[config.mk]
export PLATFORM = ihp-sg13g2
export DESIGN_NAME = cyclic_divider
export DESIGN_NICKNAME = d
export VERILOG_FILES = /design/src/rtl/cyclic_divider_pkg.sv /design/src/rtl/cyclic_div_control.sv /design/src/rtl/prop_adder.sv /design/src/rtl/cyclic_divider.sv
export SDC_FILE = /design/constraint.sdc
export NUM_CORES = 1
export LEC_CHECK = 0
export ABC_AREA = 1
export BUFFER_PORTS_ARGS = -buffer_cell sg13g2_buf_2
export CORE_MARGIN = 35
export CORE_UTILIZATION = 50
export CTS_CLUSTER_SIZE = 6
export DETAILED_ROUTE_END_ITERATION = 10
export PLACE_DENSITY = 0.74
export SETUP_SLACK_MARGIN = 0.05
export SLEW_MARGIN = 20
export SYNTH_ARGS = -nofsm -noshare
export SYNTH_HDL_FRONTEND = slang
export SYNTH_HIERARCHICAL = 1
export SYNTH_SLANG_ARGS = --single-unit
[constraint.sdc]
create_clock -name clk -period 1.13 [get_ports clk]
set_input_delay 0.0565 -clock clk [delete_from_list [all_inputs] [get_ports clk]]
set_output_delay 0.0565 -clock clk [all_outputs]
set_load 0.02 [all_outputs]
[src/rtl/cyclic_divider_pkg.sv]
// Shared types and helpers for the cyclic restoring divider.
package cyclic_divider_pkg;

    typedef enum logic {IDLE, CALC} state_t;

    // Width of the step counter for a W-bit division.
    function automatic int CNT_W(input int w);
        return $clog2(w) + 1;
    endfunction

endpackage

[src/rtl/cyclic_div_control.sv]
// FSM and step counter for the cyclic divider; load restarts from any state.
module cyclic_div_control
    import cyclic_divider_pkg::*;
#(
    parameter int W = 4
) (
    input  logic clk,
    input  logic rst_n,
    input  logic load,
    output logic valid,
    output logic calc,
    output logic last_step
);

    localparam int CW = CNT_W(W);
    localparam logic [CW-1:0] LAST = CW'(W - 1);

    state_t        state;
    logic [CW-1:0] cnt;

    always_ff @(posedge clk) begin
        if (!rst_n) begin
            state <= IDLE;
            cnt   <= '0;
            valid <= 1'b1;
            calc  <= 1'b0;
        end else if (load) begin
            state <= CALC;
            cnt   <= '0;
            valid <= 1'b0;
            calc  <= 1'b1;
        end else if (state == CALC) begin
            cnt <= cnt + CW'(1);
            if (cnt == LAST) begin
                state <= IDLE;
                valid <= 1'b1;
                calc  <= 1'b0;
            end
        end
    end

    assign last_step = calc && (cnt == LAST);

endmodule

[src/rtl/prop_adder.sv]
// Generic W-bit adder with carry-in and carry-out.
module prop_adder #(
    parameter int W = 4
) (
    input  logic [W-1:0] a,
    input  logic [W-1:0] b,
    input  logic         cin,
    output logic [W-1:0] sum,
    output logic         cout
);

    assign {cout, sum} = {1'b0, a} + {1'b0, b} + {{W{1'b0}}, cin};

endmodule

[src/rtl/cyclic_divider.sv]
// Sequential restoring divider: W-bit quotient and remainder in W cycles.
module cyclic_divider
    import cyclic_divider_pkg::*;
#(
    parameter int W = 4
) (
    input  logic         clk,
    input  logic         rst_n,
    input  logic         load,
    input  logic [W-1:0] dividend,
    input  logic [W-1:0] divisor,
    output logic [W-1:0] quotient,
    output logic [W-1:0] remainder,
    output logic         valid,
    output logic         div_by_zero
);

    logic [W-1:0] r_reg;
    logic [W-1:0] q_reg;
    logic [W-1:0] d_reg;
    logic         dbz_reg;
    logic         calc;
    logic         last_step;
    logic [W:0]   trial;
    logic         no_borrow;
    logic         unused_trial_msb;
    logic         unused_last_step;

    cyclic_div_control #(.W(W)) u_control (
        .clk       (clk),
        .rst_n     (rst_n),
        .load      (load),
        .valid     (valid),
        .calc      (calc),
        .last_step (last_step)
    );

    // Trial subtraction {R, Q msb} - D as an add of ~D with carry-in; carry-out means no borrow.
    prop_adder #(.W(W + 1)) u_adder (
        .a    ({r_reg, q_reg[W-1]}),
        .b    (~{1'b0, d_reg}),
        .cin  (1'b1),
        .sum  (trial),
        .cout (no_borrow)
    );

    assign unused_trial_msb = trial[W];
    assign unused_last_step = last_step;

    always_ff @(posedge clk) begin
        if (!rst_n) begin
            r_reg   <= '0;
            q_reg   <= '0;
            d_reg   <= '0;
            dbz_reg <= 1'b0;
        end else if (load) begin
            r_reg   <= '0;
            q_reg   <= dividend;
            d_reg   <= divisor;
            dbz_reg <= (divisor == '0);
        end else if (calc) begin
            if (no_borrow) begin
                r_reg <= trial[W-1:0];
                q_reg <= {q_reg[W-2:0], 1'b1};
            end else begin
                r_reg <= {r_reg[W-2:0], q_reg[W-1]};
                q_reg <= {q_reg[W-2:0], 1'b0};
            end
        end
    end

    assign quotient    = q_reg;
    assign remainder   = r_reg;
    assign div_by_zero = dbz_reg;

endmodule

==> impl_metrics.toml, run 1 <==
[status]
status = "finished, final reports clean"

[worst_setup_path]
crit_path_frequent_cell = "buf_1"
crit_type = "flip-flop to flip-flop"
cpLargestDelayFamily = "buffers and inverters"
cp-end-kind = "flip-flop"
critPathMaxStageDelay_ps = 210
start_kind = "flip-flop"
path_cells = "inv_4, nor2_2, o21ai_1, buf_1, buf_1, buf_1, buf_1, buf_1, xor2_1, nand2_1, nor2b_1, nor2_1"
cp_slowest_cell = "dfrbpq_2"
cp_data_arrival_time_ps = 1210
worst-path-buf-inv = 6
required_ps = 1220
worst-path-max-fanout = 2

[synthesis]
synth_area_mm2 = 0.002043
synthCells = 146
avgSynthCellArea_um2 = 13.99
yosysWarnings = 5

[global_routing]
track_usage_pct = 3.095
grt.overflow.total = 0
grt_pass1_vias = 959
antenna_found_initial = 0
grt_pass1_wl_um = 6120
grt_max_degree = 9

[clocking]
cts_buffers = 5
h-tree-depth = 2
cts_root_buffer = "buf_2"
cts_sinks = 19
cts_hold_buffers = 0
cts_tree = "done"
insertion_delay_ps = 200
cts_buffer_depth = 2
cts.clk_slew.worst_paths_ps = 70

[placement]
portBuffers = 20
gp_congestion = 0.4850
hpwl_um = 3158

[sta]
final-hold-violation-count = 0
fin_skew_ps = 12.40
setup-tns-final_ps = 0
drv_fanout = 0
period_share_pct = 99.71
finalMaxSlewViolations = 0
rsz0062_at_grt = "yes"
setup_violations = 0
slew_headroom_pct = 93.59
clock.fmax_mhz = 887.5
fin_crit_ps = 1127
worst_slew_pin_slew_ps = 160.8

[final_layout]
final_layout_size_suffix_gt1_share_pct = 25.71
nFillCells = 217
syn_to_final_growth_pct = 25.49
num_antenna_cells = 0
nets = 220

[routing]
drt_iter0_markers = 43
vias_per_cell = 4.529
wire_per_inst_um = 18.20
dr_total_vias = 951
drc_errors = 0
drtAntennaViolNets = 0
firstDrtPassIters = 3
wirelength_um = 3821

[die]
rows = 16
pin_count = 21
die_y_um = 133.9
core_mm2 = 0.003861
die-area_mm2 = 0.01793
die_w_um = 133.9
start_util_pct = 52.91
tap_cells = 0

[hold_path]
min_path_type = "input port to flip-flop"

[job]
drv_cap = 0

[pwr]
p_per_area_mw_per_mm2 = 567.5
max-vdd-ir-drop_mv = 5.229
power_w = 0.001455
leakage_nw = 92.16
==> cell usage in the layout, fill, tap and decap left out, types with 2 or more instances in the layout <==
master and n:
xor2_1 7, inv_2 2, nor2_2 4, nand3_1 6, inv_4 4, nor2b_1 9, a21oi_1 12, buf_2 25
dfrbpq_1 16, o21ai_1 10, inv_1 16, nand2_2 14, dfrbpq_2 3, nand2_1 27, buf_1 20, tiehi 22
nor2_1 8
==> metrics by stage <==
step	instances	setup WS (ps)	utilization, %	instance area, um^2	hold slack, ps
final	210	3.254	66.40	2564	64.37
after global routing	210	-98.32	66.40	2564	46.33
after detailed placement	194	-33.04	62.64	2419	268.9
after floorplan	166	42.56	-	2212	143.5
after CTS	211	13.69	66.40	2564	52.97
after global placement	194	20.80	62.64	2419	270.2
==> final cells by class <==
cell class / count / area [um^2] / area share [%]
Sequential cell: 19 / 936.2 / 36.52
Clock buffer: 7 / 59.88 / 2.335
Inverter: 22 / 157.9 / 6.157
Multi-Input combinational cell: 101 / 932.6 / 36.38
Tie cell: 22 / 159.7 / 6.228
Clock inverter: 1 / 5.443 / 0.2123
Timing Repair Buffer: 38 / 312.1 / 12.17
==> path summary, 6_finish.rpt <==
kind	start	end	slack, ps	depth (start not counted)
max	d_reg[0]	remainder[1]	3	12
min	divisor[2]	div_by_zero	60	4
max reg2reg	d_reg[0]	remainder[1]	3	12
min reg2reg	div_by_zero	div_by_zero	310	2
==> layer usage <==
layer	global-route usage, %	vias to the layer above	wire, um
Metal3	4.233	4	1334
Metal1	-	570	-
Metal5	0	-	0
Metal2	8.634	377	2474
Metal4	0	0	13
==> power breakdown <==
part           internal, W  total, W  switching (W)
logic            0.0000983  0.000231       0.000133
clock network     0.000110  0.000265       0.000154
registers         0.000944  0.000959      0.0000153
==> worst reg2reg max path, delay by kind of cell, from the launching register on <==
kind	cells	stage delay, ps
AO/OA/AOI/OAI	1	110
buffers and inverters	6	380
XOR/XNOR	1	110
AND/OR/NAND/NOR	4	220
flip-flops	1	210
==> repair_timing <==
item / CTS / global route
gates resized for setup: 5 / 2
pin swaps: 4 / 3
setup buffers: 9 / 0
setup endpoints to repair: 5 / 5
No activity file was read; power rests on OpenSTA's default activity.
==> run 2, diff against run 1 <==
--- a/config.mk
+++ b/config.mk
@@ -12,7 +12,6 @@
 export CTS_CLUSTER_SIZE = 6
 export DETAILED_ROUTE_END_ITERATION = 10
 export PLACE_DENSITY = 0.74
-export SETUP_SLACK_MARGIN = 0.05
 export SLEW_MARGIN = 20
 export SYNTH_ARGS = -nofsm -noshare
 export SYNTH_HDL_FRONTEND = slang
==> impl_metrics.toml, run 2 (same netlist as run 1, synthesis figures left out) <==
[die]
rows = 16
die-area_mm2 = 0.01793
die_w_um = 133.9
pin_count = 21
start_util_pct = 52.91
tap_cells = 0
die_y_um = 133.9
core_mm2 = 0.003861

[clocking]
insertion_delay_ps = 190
cts_sinks = 19
cts_tree = "done"
h-tree-depth = 2
cts.clk_slew.worst_paths_ps = 70
cts_buffers = 5
cts_root_buffer = "buf_2"
cts_hold_buffers = 0
cts_buffer_depth = 2

[routing]
drc_errors = 0
drt_iter0_markers = 85
metal3_wirelength_um = 1513
route.metal4.wl_um = 173
vias_per_cell = 4.950
drtAntennaViolNets = 0
firstDrtPassIters = 4
dr_total_vias = 1084
wirelength_um = 4068
wire_per_inst_um = 18.58
wirelength_metal2_um = 2382

[status]
status = "finished, violations left"
violations = "negative setup slack"

[worst_setup_path]
cp_data_arrival_time_ps = 1320
critical_path.startpoint = "d_reg[0]"
worstRegToRegCells = 15
required_ps = 1200
rr_endpoint = "remainder[0]"
crit_type = "flip-flop to flip-flop"
r2r_start = "d_reg[0]"
start_kind = "flip-flop"
worst-path-max-fanout = 5
r2r_slack_ps = -120
critPathCapture = "remainder[0]"
cp-end-kind = "flip-flop"

[placement]
placedCellCount = 193
hpwl_um = 3108
portBuffers = 20
gp_congestion = 0.4896

[hold_path]
min_path_type = "input port to flip-flop"

[final_layout]
final_common_cell = "nand2_1"
nets = 230
nFillCells = 209
num_antenna_cells = 0
syn_to_final_growth_pct = 28.15
fin_cells = 219
final_cell_mix = "nand2_1, buf_1, buf_2"
final_layout_size_suffix_gt1_share_pct = 23.74

[sta]
drv_fanout = 0
clock.fmax_mhz = 797.5
finalMaxSlewViolations = 0
fin_crit_ps = 1254
rsz0062_at_grt = "yes"
final-hold-violation-count = 0
worst_slew_pin_slew_ps = 148.0
fin_skew_ps = 9.003
setup_violations = 5
postLayoutSetupSlackWorst_ps = -123.9
period_share_pct = 111.0
slew_headroom_pct = 94.10

[pwr]
leakage_nw = 89.86
max-vdd-ir-drop_mv = 4.358
p_per_area_mw_per_mm2 = 556.1
power_w = 0.001456

[global_routing]
antenna_found_initial = 0
track_usage_pct = 3.285
grt_pass1_vias = 1039
grt_max_degree = 9
grt.overflow.total = 0
grt_pass1_wl_um = 6508

[job]
drv_cap = 0
-- run 2: cell types whose count changed in the layout (fill, tap and decap cells not counted), sizes merged --
cell | before | now
buf | 45 | 54
-- run 2: cell type report --
cell class                      instances  area [um^2]  share of cell area, %
Clock buffer                            6        52.62                  2.010
Clock inverter                          1        5.443                 0.2079
Tie cell                               22        159.7                  6.098
Sequential cell                        19        936.2                  35.76
Timing Repair Buffer                   48        386.5                  14.76
Multi-Input combinational cell        101        918.1                  35.07
Inverter                               22        159.7                  6.098
-- run 2: how the worst min path moves through the flow --
stage | start | endpoint | slack [ps] | cells past startpoint
floorplan | rst_n | d_reg[0] | 140 | 2
global placement | divisor[2] | div_by_zero | 260 | 4
detailed placement | divisor[2] | div_by_zero | 270 | 4
CTS | divisor[2] | div_by_zero | 70 | 4
global route | divisor[3] | d_reg[3] | 60 | 3
finish | divisor[2] | div_by_zero | 70 | 4
-- run 2: routing by layer --
| metal | share of wire, % | track usage (%) |
|---|---|---|
| Metal5 | 0 | 0 |
| Metal4 | 4.3 | 0 |
| Metal3 | 37 | 4.471 |
| Metal2 | 59 | 9.190 |
-- run 2: timing repair --
action	CTS	global route
setup buffers	18	4
cloned	0	0
gates resized for setup	5	4
endpoints found under the setup margin	5	5
pin swaps	4	9
-- run 2: worst max-delay path, stage by stage, from the launching register on --
cell and delay, ps:
dfrbpq_2 210, inv_4 30, nor2_2 30, o21ai_1 120, nand2_1 100, nand2_2 50
nand2_2 50, nand2_2 50, nand2_2 50, nand2_2 40, nand2_2 50, nand2_2 70
buf_1 80, nand2_1 50, nor2b_1 80, nor2_1 60
-- run 2: through the flow --
step / area, um^2 / hold slack, ps / TNS, ps / util (%) / setup WS, ps
detailed placement: 2397 / 272.8 / -95.02 / 62.08 / -42.47
global placement: 2397 / 264.2 / 0 / 62.08 / 15.94
CTS: 2600 / 70.26 / -56.20 / 67.34 / -25.85
finish: 2618 / 74.69 / -380.5 / 67.81 / -123.9
global route: 2618 / 60.86 / -972.8 / 67.81 / -228.0
floorplan: 2197 / 143.5 / 0 / - / 21.32
-- run 2: report_power, final --
part           total, W  switching (W)  internal (W)
clock          0.000250       0.000149      0.000101
combinational  0.000246       0.000139      0.000107
sequential     0.000960      0.0000165      0.000944
total           0.00146       0.000304       0.00115
==> run 3, diff against run 2 <==
--- a/config.mk
+++ b/config.mk
@@ -7,11 +7,14 @@
 export LEC_CHECK = 0
 export ABC_AREA = 1
 export BUFFER_PORTS_ARGS = -buffer_cell sg13g2_buf_2
+export CAP_MARGIN = 20
 export CORE_MARGIN = 35
 export CORE_UTILIZATION = 50
 export CTS_CLUSTER_SIZE = 6
 export DETAILED_ROUTE_END_ITERATION = 10
 export PLACE_DENSITY = 0.74
+export RECOVER_POWER = 25
+export SETUP_SLACK_MARGIN = 0.3
 export SLEW_MARGIN = 20
 export SYNTH_ARGS = -nofsm -noshare
 export SYNTH_HDL_FRONTEND = slang
==> impl_metrics.toml, run 3 (same netlist as run 1, synthesis figures left out) <==
[routing]
firstDrtPassIters = 4
drt_iter0_markers = 70
metal3_wirelength_um = 1309
wirelength_metal2_um = 2592
drc_errors = 0
vias_per_cell = 4.788
route.metal4.wl_um = 146
drtAntennaViolNets = 0
dr_total_vias = 1015
wire_per_inst_um = 19.09
wirelength_um = 4047

[status]
status = "finished, violations left"
violations = "negative setup slack"

[clocking]
cts.clk_slew.worst_paths_ps = 60
cts_sinks = 19
h-tree-depth = 2
cts_root_buffer = "buf_2"
cts_buffers = 5
cts_tree = "done"
insertion_delay_ps = 190
cts_buffer_depth = 2

[hold_path]
hold_depth = 4
min_path_type = "input port to flip-flop"

[sta]
drv_fanout = 0
fin_crit_ps = 1178
worst_slew_pin_slew_ps = 173.9
clock.fmax_mhz = 849.2
fin_skew_ps = 2.508
rsz0062_at_grt = "yes"
postLayoutSetupSlackWorst_ps = -47.63
period_share_pct = 104.2
setup_violations = 5
final-hold-violation-count = 0
slew_headroom_pct = 93.07
finalMaxSlewViolations = 0
setup-tns-final_ps = -158.0

[worst_setup_path]
worst-path-max-fanout = 5
cp-end-kind = "flip-flop"
crit_type = "flip-flop to flip-flop"
cp_data_arrival_time_ps = 1270
start_kind = "flip-flop"
worstRegToRegCells = 15
required_ps = 1220

[final_layout]
fin_util_pct = 66.40
final_common_cell = "nand2_1"
num_antenna_cells = 0
final_cell_mix = "nand2_1, buf_2, buf_1, tiehi"
nFillCells = 230
fin_cells = 212
final_layout_size_suffix_gt1_share_pct = 24.06
multi_input_area_um2 = 929.0
nets = 223
syn_to_final_growth_pct = 25.49
ff_latch_area_um2 = 934.4

[global_routing]
track_usage_pct = 3.207
grt.overflow.total = 0
grt_max_degree = 9
grt_pass1_vias = 996
antenna_found_initial = 0
grt_pass1_wl_um = 6350

[die]
die_y_um = 133.9
core_mm2 = 0.003861
die_w_um = 133.9
rows = 16
start_util_pct = 52.91
pin_count = 21
tap_cells = 0
die-area_mm2 = 0.01793

[pwr]
max-vdd-ir-drop_mv = 6.684
p_per_area_mw_per_mm2 = 565.6
power_w = 0.001450
leakage_nw = 87.97

[placement]
post-place-ws_ps = -2.860
placedCellCount = 195
gp_congestion = 0.4837
portBuffers = 20
hpwl_um = 3189

[job]
drv_cap = 0
[run 3: changes by cell type in the layout (fill, tap and decap cells not counted), sizes merged]
cell,before,now
buf,54,47
[run 3: repair_timing]
action | CTS | global route
gates resized for setup | 0 | 5
setup buffers | 8 | 2
pin swaps | 3 | 4
hold buffers | 0 | 0
setup endpoints to repair | 5 | 5
[run 3: layer usage]
layer   vias up  track usage (%)  part of all wire (%)
Metal1      571                -                     -
Metal2      415            9.240                    64
Metal4        0                0                   3.6
Metal3       29            4.153                    32
Metal5        -                0                     0
[run 3: final cells by class]
type                       count  share of cell area (%)
sequential                    19                   36.45
multi-input combinational    101                   36.23
timing repair buffer          41                   13.02
tie                           22                   6.228
inverter                      22                   5.803
clock buffer                   6                   2.052
clock inverter                 1                  0.2123
[run 3: worst max-delay path, cell delays in order (launching register included)]
cell and delay [ps]:
dfrbpq_1 200, inv_2 40, nor2_2 60, o21ai_1 90, nand2_1 50, nand2_2 60, nand2_2 40, nand2_2 70
nand2_2 40, nand2_2 50, nand2_2 30, nand2_2 90, buf_1 90, nand2_1 30, nor2b_1 90, nor2_1 30
[run 3: path summary, 6_finish.rpt]
kind	to	startpoint	slack, ps
setup reg to reg	remainder[1]	d_reg[0]	-50
hold / removal	div_by_zero	divisor[0]	70
setup / recovery	remainder[1]	d_reg[0]	-50
hold reg to reg	div_by_zero	div_by_zero	300
[run 3: report_power, final]
| part | switching [W] | internal (W) |
|---|---|---|
| registers | 0.0000146 | 0.000943 |
| logic | 0.000137 | 0.000103 |
| clock network | 0.000152 | 0.000101 |
[run 3: stage by stage]
step / area, um^2 / hold WS (ps)
final: 2564 / 65.85
after detailed placement: 2428 / 277.9
after floorplan: 2214 / 143.5
after CTS: 2544 / 67.43
after global placement: 2428 / 267.0
after global routing: 2564 / 65.56
